[src/rtl/cpu_mem_arbiter_pkg.sv]
// Shared types for the CPU memory arbiter: bus widths, access kinds, FSM states.
package arb;

    localparam int XLEN        = 32;
    localparam int PLEN        = 32;
    localparam int DRAIN_LIMIT = 16;

    typedef enum logic [2:0] {
        MEM_NONE  = 3'd0,
        MEM_READ  = 3'd1,
        MEM_FETCH = 3'd2,
        MEM_WRITE = 3'd3,
        MEM_SC    = 3'd4
    } memory_access_t;

    typedef enum logic [1:0] {
        IDLE  = 2'd0,
        BUSY  = 2'd1,
        DRAIN = 2'd2
    } state_t;

    // Stores and store-conditionals modify memory and must invalidate other ports' lines.
    function automatic logic is_write(input memory_access_t acc);
        return (acc == MEM_WRITE) || (acc == MEM_SC);
    endfunction

endpackage

[src/rtl/cpu_mem_arbiter_rr_picker.sv]
// Combinational round-robin priority encoder: first requester at or after ptr, wrapping.
module rr_picker #(
    parameter int NUM_PORTS = 2,
    parameter int IW        = 1
) (
    input  logic [NUM_PORTS-1:0] req,
    input  logic [IW-1:0]        ptr,
    output logic [NUM_PORTS-1:0] grant_oh,
    output logic [IW-1:0]        grant_idx,
    output logic                 any
);

    logic [IW-1:0] idx;

    always_comb begin
        grant_oh  = '0;
        grant_idx = '0;
        any       = 1'b0;
        idx       = '0;
        for (int i = 0; i < NUM_PORTS; i++) begin
            idx = IW'((int'(ptr) + i) % NUM_PORTS);
            if (!any && req[idx]) begin
                any           = 1'b1;
                grant_idx     = idx;
                grant_oh[idx] = 1'b1;
            end
        end
    end

endmodule

[src/rtl/cpu_mem_arbiter.sv]
// Shares one line-oriented memory bus among NUM_PORTS CPU ports with round-robin
// grants, write snooping and an optional bus timeout.
//
// state | meaning
// IDLE  | no transaction; grants next requester unless this is the post-ack gap cycle
// BUSY  | granted request on the bus, waiting for mem_ack or timeout
// DRAIN | timed out; swallow one late mem_ack or give up after DRAIN_LIMIT cycles
module cpu_mem_arbiter
    import arb::*;
#(
    parameter int NUM_PORTS      = 2,
    parameter int LINE_WORDS     = 4,
    parameter int TIMEOUT_CYCLES = 0
) (
    input  logic                                clock,
    input  logic                                reset,
    input  logic [NUM_PORTS-1:0]                port_cycle,
    input  logic [NUM_PORTS-1:0][PLEN-1:0]      port_paddr,
    input  memory_access_t [NUM_PORTS-1:0]      port_access,
    input  logic [NUM_PORTS-1:0][XLEN-1:0]      port_data_out,
    output logic [NUM_PORTS-1:0]                port_ack,
    output logic                                port_err,
    output logic [LINE_WORDS-1:0][XLEN-1:0]     port_data_in,
    output logic                                mem_cycle,
    output logic [PLEN-1:0]                     mem_paddr,
    output memory_access_t                      mem_access,
    output logic [XLEN-1:0]                     mem_data_out,
    input  logic [LINE_WORDS-1:0][XLEN-1:0]     mem_data_in,
    input  logic                                mem_ack,
    output logic [NUM_PORTS-1:0]                snoop_valid,
    output logic [PLEN-1:5]                     snoop_line
);

    localparam int IW      = (NUM_PORTS > 1) ? $clog2(NUM_PORTS) : 1;
    localparam int CNT_MAX = (TIMEOUT_CYCLES > DRAIN_LIMIT) ? TIMEOUT_CYCLES : DRAIN_LIMIT;
    localparam int CW      = $clog2(CNT_MAX + 1);

    state_t                 state;
    logic [IW-1:0]          rr_ptr;
    logic [IW-1:0]          grant_q;
    logic [NUM_PORTS-1:0]   grant_oh_q;
    logic [CW-1:0]          cnt;
    logic                   withdrawn_q;
    logic                   hold_q;

    logic [NUM_PORTS-1:0]   pick_oh;
    logic [IW-1:0]          pick_idx;
    logic                   pick_any;

    logic                   busy;
    logic                   timeout_hit;
    logic                   still_req;
    logic                   ack_any;
    logic [IW-1:0]          next_ptr;

    rr_picker #(
        .NUM_PORTS (NUM_PORTS),
        .IW        (IW)
    ) u_picker (
        .req       (port_cycle),
        .ptr       (rr_ptr),
        .grant_oh  (pick_oh),
        .grant_idx (pick_idx),
        .any       (pick_any)
    );

    assign busy         = (state == BUSY);
    assign timeout_hit  = (TIMEOUT_CYCLES > 0) && busy && !mem_ack
                          && (cnt == CW'(TIMEOUT_CYCLES - 1));
    assign still_req    = port_cycle[grant_q] && !withdrawn_q;
    assign ack_any      = ((busy && mem_ack) || timeout_hit) && still_req;
    assign port_ack     = ack_any ? grant_oh_q : '0;
    assign port_err     = timeout_hit && still_req;
    assign port_data_in = mem_data_in;
    assign next_ptr     = (grant_q == IW'(NUM_PORTS - 1)) ? '0 : grant_q + 1'b1;

    always_ff @(posedge clock) begin
        if (reset) begin
            state        <= IDLE;
            rr_ptr       <= '0;
            grant_q      <= '0;
            grant_oh_q   <= '0;
            cnt          <= '0;
            withdrawn_q  <= 1'b0;
            hold_q       <= 1'b0;
            mem_cycle    <= 1'b0;
            mem_paddr    <= '0;
            mem_access   <= MEM_NONE;
            mem_data_out <= '0;
            snoop_valid  <= '0;
            snoop_line   <= '0;
        end else begin
            snoop_valid <= '0;
            case (state)
                IDLE: begin
                    hold_q <= 1'b0;
                    if (!hold_q && pick_any) begin
                        grant_q      <= pick_idx;
                        grant_oh_q   <= pick_oh;
                        mem_paddr    <= port_paddr[pick_idx];
                        mem_access   <= port_access[pick_idx];
                        mem_data_out <= port_data_out[pick_idx];
                        mem_cycle    <= 1'b1;
                        cnt          <= '0;
                        withdrawn_q  <= 1'b0;
                        state        <= BUSY;
                    end
                end
                BUSY: begin
                    cnt <= cnt + 1'b1;
                    if (!port_cycle[grant_q]) withdrawn_q <= 1'b1;
                    if (mem_ack) begin
                        mem_cycle <= 1'b0;
                        hold_q    <= 1'b1;
                        rr_ptr    <= next_ptr;
                        state     <= IDLE;
                        // Memory was written even if the requester withdrew, so others still snoop.
                        if (is_write(mem_access)) begin
                            snoop_valid <= ~grant_oh_q;
                            snoop_line  <= mem_paddr[PLEN-1:5];
                        end
                    end else if (timeout_hit) begin
                        mem_cycle <= 1'b0;
                        rr_ptr    <= next_ptr;
                        cnt       <= '0;
                        state     <= DRAIN;
                    end
                end
                DRAIN: begin
                    cnt <= cnt + 1'b1;
                    if (mem_ack || (cnt == CW'(DRAIN_LIMIT - 1))) begin
                        state <= IDLE;
                    end
                end
                default: state <= IDLE;
            endcase
        end
    end

endmodule

[config.mk]
export PLATFORM = ihp-sg13g2
export DESIGN_NAME = cpu_mem_arbiter
export DESIGN_NICKNAME = d
export VERILOG_FILES = /design/src/rtl/cpu_mem_arbiter_pkg.sv /design/src/rtl/cpu_mem_arbiter_rr_picker.sv /design/src/rtl/cpu_mem_arbiter.sv
export SDC_FILE = /design/constraint.sdc
export NUM_CORES = 1
export LEC_CHECK = 0
export BUFFER_PORTS_ARGS = -buffer_cell sg13g2_buf_2
export CAP_MARGIN = 10
export CORE_MARGIN = 35
export CORE_UTILIZATION = 43
export DETAILED_ROUTE_END_ITERATION = 8
export GPL_ROUTABILITY_DRIVEN = 0
export GPL_TIMING_DRIVEN = 0
export PLACE_DENSITY = 0.81
export SYNTH_ARGS = -nofsm -noshare
export SYNTH_HDL_FRONTEND = slang
export SYNTH_SLANG_ARGS = --single-unit
[constraint.sdc]
create_clock -name clock -period 1.24 [get_ports clock]
set_input_delay 0.124 -clock clock [delete_from_list [all_inputs] [get_ports clock]]
set_output_delay 0.124 -clock clock [all_outputs]
set_load 0.05 [all_outputs]
* After elaboration in Yosys (flattened, before gate mapping)
Index checks and enable logic that the tools add are counted.
Storage, ports and cells: input bits 267, logic and storage cells 100, output and inout bits 228, flip-flop bits (word level) 110
Cells by class: add/subtract/negate cells 3, bitwise operators 5, mux-type cells 39, magnitude comparators 6, reductions and logical operators 25, equality and inequality tests 9
Operators with widths (number):
- 32-bit two-way mux | 4
- 1-bit two-way mux | 19
- 2-bit two-way mux | 6
- 3-bit AND reduction | 4
- 5-bit case mux with 2 select lines | 1
- 1-bit by 2-bit less-than comparator with 1-bit output, second input constant | 4
- 2-bit inequality test, second input constant | 4
- 2-bit AND reduction | 4
- 1-bit logical AND | 7
- 3-bit two-way mux | 2
- 1-bit case mux with 2 select lines | 3
- 2-bit case mux with 3 select lines | 1
- 5-bit by 1-bit adder with 5-bit output, second input constant | 1
- 5-bit by 4-bit == test with 1-bit output, second input constant | 1
- 5-bit two-way mux | 1
- 2-bit nonzero test | 2
- 4-bit OR reduction | 1
- 3-bit by 2-bit == test with 1-bit output, second input constant | 1
- 3-bit == test, second input constant | 1
- 1-bit zero test | 3
- 1-bit inverter | 3
- 1-bit adder, second input constant | 2
- 1-bit demux with 1-bit select | 2
- 2-bit by 1-bit == test with 1-bit output, second input constant | 1
- 7 further kinds | 9

* Logic depth before layout (Yosys ltp)
Gate-level depths: netlist of run 1.
depth after elaboration 9, mapped depth 8, mapped depth without buffers 4

* Cells and area by module
Synthesis of run 1 repeated with hierarchy kept, for this count alone.
Unflattened totals: cell total of the unflattened synthesis 666, area, all modules 10831.9 µm²
By module, submodules not included:
- cpu_mem_arbiter | times used 1, area each 10782.9 µm², sequential area each 5045.8 µm², cells each 660
- rr_picker | times used 1, area each 49.0 µm², sequential area each 0.0 µm², cells each 6

* Least setup slack after synthesis of run 1
No wires, ideal clock.
path type reg-to-output, start reg mem_cycle (netlist name), end out port_ack[0], slack -0.055 ns, data required time 1.116 ns, data arrival time 1.171 ns, cell stages (with the launch flop) 3, path buffers 0, cell sequence dfrbpq_1 nand2_2 nor4_1
RTL lines:
- end: declaration | RTL line cpu_mem_arbiter.sv:21 | output logic [NUM_PORTS-1:0] port_ack,

* Worst setup path in the final report of run 1
start reg rr_ptr, end reg mem_paddr[28]
On the way: longest elaborated chain between the ends 8, elaborated cells between the ends (all ways) 15, those cells by class 1 x add/sub; 10 x mux; 4 x reduce/logical
Ends and longest elaborated chain:
- start: declaration | RTL line cpu_mem_arbiter.sv:39 | logic [IW-1:0] rr_ptr;
- start signal: assignment | RTL line cpu_mem_arbiter.sv:115 | rr_ptr <= next_ptr;
- start signal: assignment | RTL line cpu_mem_arbiter.sv:124 | rr_ptr <= next_ptr;
- 1-bit two-way mux (not written as such) (2 in a row) | RTL line cpu_mem_arbiter_rr_picker.sv:22 | if (!any && req[idx]) begin
- 1-bit two-way mux | RTL line cpu_mem_arbiter_rr_picker.sv:22
- 1-bit zero test | RTL line cpu_mem_arbiter_rr_picker.sv:22
- 1-bit logical AND | RTL line cpu_mem_arbiter_rr_picker.sv:22
- 1-bit two-way mux | RTL line cpu_mem_arbiter_rr_picker.sv:22
- 32-bit two-way mux (not written as such) / 1-bit logical AND (equally long branches) | RTL line cpu_mem_arbiter.sv:100, cpu_mem_arbiter.sv:97
- 32-bit two-way mux (not written as such) / 2-bit AND reduction (equally long branches)
- end signal: assignment | RTL line cpu_mem_arbiter.sv:100 | mem_paddr <= port_paddr[pick_idx];
- end: declaration | RTL line cpu_mem_arbiter.sv:25 | output logic [PLEN-1:0] mem_paddr,
Several ways; a longest one is shown, not always the timed one. The select of a mux whose other input is x is not followed. A chain may end at the register's enable or synchronous reset.

==> results of run 1 <==
-- sequential cells by signal, indices dropped and copies added (netlist names) --
| register | cells |
|---|---|
| mem_data_out | 32 |
| mem_paddr | 32 |
| snoop_line | 27 |
| mem_access | 3 |
| grant_oh_q | 2 |
| snoop_valid | 2 |
| hold_q | 1 |
| mem_cycle | 1 |
| rr_ptr | 1 |
| withdrawn_q | 1 |
-- cells in the mapped netlist, drive strengths merged (2+ instances only) --
library cell and count:
buf 185, o21ai 68, mux2 27, inv 70, and2 2, nand2b 6
nor2 7, dfrbpq 102, nor2b 56, nand2 2, nor3 4, a21oi 203
a22oi 2
-- layout make-up --
type | instances | area, sq um
inverters | 70 | 381
fillers | 1270 | 8250
flip-flops and latches | 102 | 5000
clock buffers | 17 | 749
clock inverters | 10 | 54.4
repair buffers | 424 | 3940
plain buffers | 184 | 1660
multi-input cells | 380 | 3770
tie cells | 103 | 748
-- per-layer routing --
metal / vias to the layer above / global-route usage
Metal2: 3064 / 0.304
Metal5: - / 0.00193
Metal4: 14 / 0.00806
Metal1: 3388 / -
Metal3: 144 / 0.169
-- what timing repair did --
item	CTS	global route
setup endpoints to repair	90	55
gates resized for setup	35	12
gates cloned	0	0
setup buffers	1	8
hold buffers	0	0
pin swaps	1	2
-- power by group through the flow --
stage / Clock, mW / Sequential [mW] / Combinational (mW)
floorplan: 0 / 5.32 / 1.03
global placement: 0 / 4.92 / 2.18
detailed placement: 0 / 4.94 / 2.27
CTS: 2.99 / 4.90 / 2.32
global route: 3.12 / 4.92 / 2.48
finish: 2.94 / 4.90 / 2.33
-- per-stage QoR --
| stage | setup TNS (ns) | cells | total power [mW] | cell area (sq um) | hold slack [ns] |
|---|---|---|---|---|---|
| finish | 0 | 1290 | 10.2 | 16300 | 0.0341 |
| detailed placement | -24.62 | 1255 | 7.21 | 15200 | 0.250 |
| CTS | 0 | 1283 | 10.2 | 16200 | 0.0120 |
| global placement | 0 | 1203 | 7.11 | 14800 | 0.248 |
| floorplan | 0 | 840 | 6.35 | 11500 | 0.235 |
| global route | -0.00115 | 1290 | 10.5 | 16300 | 0.0111 |
-- worst max-delay path, cell delays in order (launching register included) --
cell and delay [ns]:
dfrbpq_1 0.18, nand2b_2 0.16, and2_1 0.12, buf_8 0.09, buf_16 0.07, buf_4 0.09
buf_8 0.08, buf_8 0.09, a21oi_2 0.08, a21oi_1 0.07
-- worst paths after layout --
path,endpoint,slack (ns),cells past startpoint
hold / removal,hold_q,0.03,3
setup / recovery,mem_paddr[28],0.08,9
setup reg to reg,mem_paddr[28],0.08,9
hold reg to reg,snoop_valid[0],0.26,1
-- cells by family (layout without fill, tap and decap cells) --
family          count (synthesis)  in the layout
compound gates                274            274
mux                            27             27
buf+inv                       255            705
flops                         102            102
other cells                     2            103
simple gates                   79             79
==> results.ini, run 1 <==
[setup_path]
crit_fanout=8
cp.arrival_ns=1.33
critical_path_required_ns=1.41
startpoint=rr_ptr
timing.rr.start=rr_ptr
critPathKind=reg -> reg
crit_path_end_kind=flip-flop
start_kind=flip-flop

[logic_synthesis]
synth_seq_area_share=0.463
synth_seq_cells=102
synthMuxAreaShare=0.0465
postSynthCellCount=739
yosys_warnings=1
synth_top_area_share=0.463
syn_area_sq_mm=0.0108
synthXorXnorAreaFrac=0
synth-simple-area-share=0.0667
synthTopCellsByArea=dfrbpq_1 (46%), a21oi_1 (17%), buf_1 (9.6%)
synth_flop_cell=dfrbpq_1
synth-compound-area-share=0.233
synth_comb_area_leader=compound AO/OA/AOI/OAI gates
syn-mean-instance-area_sq_um=14.6
netlist-cell-type-count=27
yosysTopAreaCell=dfrbpq_1

[clock_tree]
cts_tree=built
clockBufferDepth=2
clk_pin_slew_worst_paths_ns=0.03
ctsRootBufferMaster=buf_8
clk_latency_ns=0.30
cts_htree_levels=4
clock-sinks=102
numCtsBuffers=17

[worst_hold_path]
hp-start=mem_ack
hold_class=in -> reg

[power_and_ir_drop]
intPower_mw=7.53
leakage_nw=637
power_density_mw_per_mm2=625
power.share.sequential=0.482
peakVddDrop_mv=8.53
p_sw_mw=2.65
power.share.clock=0.289
p_sw_frac=0.261
comb_power_share=0.229

[timing]
fmax_mhz=864
worstMarginPinSlew_ns=0.245
skew_ns=0.00669
layout_setup_ws_ns=0.0828
drv_fanout=1
maxSlewViolCount=0
slew_headroom=0.902
hold_viol_final=0
min_period_ns=1.16
setup_viol=0
fin_crit_sh=0.933

[routing]
drc=0
drt-wirelength-per-cell_um=37.1
via_per_inst=5.12
wl_metal3_mm=19.1
vias=6610
topRoutingLayerUsed=Metal5
dr_wl_metal4_mm=1.47
drt_first_iter_violations=426
ant_nets=0
wirelength_mm=47.8
drt-metal2-wl_mm=27.1
firstDrtPassIters=5

[die]
io_pins=495
start_util=0.440
rows=41
die_width_um=228
nWellTaps=0
die_height_um=228
die-area_sq_mm=0.0522
coreArea_sq_mm=0.0245

[job]
maxCapViolCount=0

[grt]
antenna_found_initial=0
grt_max_degree=17
grt_pass1_wl_mm=63.9
grt_pass1_vias=6837
grt-ovfl-total=0
grt_use_total=0.117

[place]
pre_cts_ws_ns=-0.510
portBuffers=363
dp_hpwl_mm=42.3

[final_layout]
area_delta_synth_final_pct=50.9
drive_gt1_frac=0.360
final_util=0.664
num_antenna_cells=0
most-common-layout-cells=buf_2 (393), a21oi_1 (197), buf_1 (183)
final_nets=1549
layout_commonest_cell=buf_2

[status]
status=finished with violations
violations=max-fanout violations

Power figures use the tool's default switching activity.
==> inputs of run 2 (changes only) <==
CORE_UTILIZATION = 42   (was 43)
CTS_BUF_LIST = sg13g2_buf_8   (was default)
PLACE_DENSITY = default   (was 0.81)
PLACE_DENSITY_LB_ADDON = 0.3   (was default)
==> run 2 against run 1 <==
The run still ends with max-fanout violations unresolved. Global-route usage down 0.42 points. Cell count decreased by 0.54%. Maximum frequency fell by 0.73%. Worst hold slack better by 0.052 ns. Count of clock-buffer cells in the layout unchanged. Worst setup slack got worse by 0.0085 ns. Core utilization fell by 2.4 points. Design area shrank 2.8%. Via count decreased by 2.3%. Total power down 11%. Die area increased by 1.7%. Clock skew is 0.0034 ns lower.
==> results.ini, run 2 (same netlist as run 1, synthesis figures left out) <==
[status]
status=finished with violations
violations=max-fanout violations

[routing]
vias=6458
firstDrtPassIters=4
drc=0
via_per_inst=5.03
wirelength_mm=46.8
ant_nets=0
drt_first_iter_violations=319
drt-wirelength-per-cell_um=36.5

[setup_path]
path_common_cell=buf_8
cp.arrival_ns=1.29
crit_family=buffers and inverters
crit_fanout=8
cp_slowest_stage_delay_ns=0.19
worstPathCellList=nand2b_1, o21ai_1, nor2b_2, buf_8, buf_8, buf_16, buf_8, mux2_1
crit_path_end_kind=flip-flop
critPathKind=reg -> reg
start_kind=flip-flop
crit_slowest_cell=dfrbpq_2
critical_path_required_ns=1.36
cp_num_buf_inv=4

[place]
dp_hpwl_mm=41.8
portBuffers=363
dpl_cell_area_sq_mm=0.0152

[grt]
grt_pass1_wl_mm=61.7
grt_use_total=0.113
grt-ovfl-total=0
antenna_found_initial=0
grt_pass1_vias=6690
grt_max_degree=17

[power_and_ir_drop]
peakVddDrop_mv=8.61
comb_power_share=0.254
power.share.clock=0.205
intPower_mw=6.58
power_density_mw_per_mm2=571
p_sw_frac=0.273
power.share.sequential=0.541
p_total_mw=9.05
p_sw_mw=2.47
leakage_nw=654

[clock_tree]
numCtsBuffers=17
cts_htree_levels=4
cts_tree=built
clk_pin_slew_worst_paths_ns=0.03
clockBufferDepth=2
clk_latency_ns=0.24
clock-sinks=102
holdBufCountCts=0
ctsRootBufferMaster=buf_8

[die]
coreArea_sq_mm=0.0248
die_height_um=230
die_width_um=230
rows=41
io_pins=495
nWellTaps=0
die-area_sq_mm=0.0531
start_util=0.436

[final_layout]
area_delta_synth_final_pct=46.7
seq_area_sq_mm=0.00500
num_antenna_cells=0
most-common-layout-cells=buf_2 (388), a21oi_1 (199), buf_1 (179)
biggestRegsByFlops=mem_data_out (32), mem_paddr (32), snoop_line (27)
drive_gt1_frac=0.359
layout_commonest_cell=buf_2
final_nets=1542
multi_input_area_sq_mm=0.00376
fillCellCount=1383
final_area_sq_mm=0.0158

[timing]
slew_headroom=0.901
worstMarginPinSlew_ns=0.248
fmax_mhz=858
drv_fanout=1
hold_viol_final=0
min_period_ns=1.17
rsz0062_at_grt=false
maxSlewViolCount=0
fin_crit_sh=0.940
tns_ns=0
setup_viol=0
hold_ws_ns=0.0864
skew_ns=0.00332

[job]
maxCapViolCount=0

[worst_hold_path]
hold_class=in -> reg

run 2: final cells by class:
type | count | area share
Sequential cell | 102 | 0.316
Timing Repair Buffer | 417 | 0.242
Multi-Input combinational cell | 380 | 0.237
Buffer | 184 | 0.105
Tie cell | 103 | 0.0472
Clock buffer | 17 | 0.0253
Inverter | 70 | 0.0242
Clock inverter | 10 | 0.00344
run 2: repair_timing:
action                                 4_1_cts  5_1_grt
gates resized for setup                     33        9
setup endpoints to repair                   84       65
pin swaps                                    1        2
setup buffers                                0        2
cloned                                       0        0
endpoints found under the hold margin        0        0
run 2: worst paths after layout:
| kind | start | end | slack, ns | cells after the start |
|---|---|---|---|---|
| setup / recovery | mem_access[0] | snoop_line[19] | 0.07 | 8 |
| hold reg to reg | grant_oh_q[0] | snoop_valid[0] | 0.25 | 1 |
| setup reg to reg | mem_access[0] | snoop_line[19] | 0.07 | 8 |
| hold / removal | mem_ack | hold_q | 0.09 | 3 |
run 2: stage by stage:
step / util / worst slack [ns] / instances
6_report: 0.639 / 0.0742 / 1283
4_1_cts: 0.637 / 0.00127 / 1282
3_3_place_gp: 0.599 / 0.184 / 1203
5_1_grt: 0.639 / 0.00380 / 1283
3_5_place_dp: 0.614 / -0.442 / 1255
2_1_floorplan: - / 0.0922 / 840
run 2: worst register-to-register path, delay by kind of cell (launching register included):
family	cells	stage delay, ns
and+or+nand+nor	2	0.23
AOI/OAI and AO/OA	1	0.12
muxes	1	0.16
buffers and inverters	4	0.34
DFF	1	0.19
run 2: power groups by stage:
stage	clock, mW	combinational, mW	sequential [mW]
final	1.86	2.30	4.89
after detailed placement	0	2.27	4.93
after global placement	0	2.19	4.92
after CTS	1.90	2.30	4.89
after global routing	2.02	2.46	4.91
after floorplan	0	1.03	5.32
run 2: routing by layer:
layer,track usage,vias to the layer above,routed length [um]
Metal5,0.00178,-,205
Metal2,0.281,2920,25000
Metal3,0.174,147,20200
Metal4,0.00691,14,1320
Metal1,-,3377,-
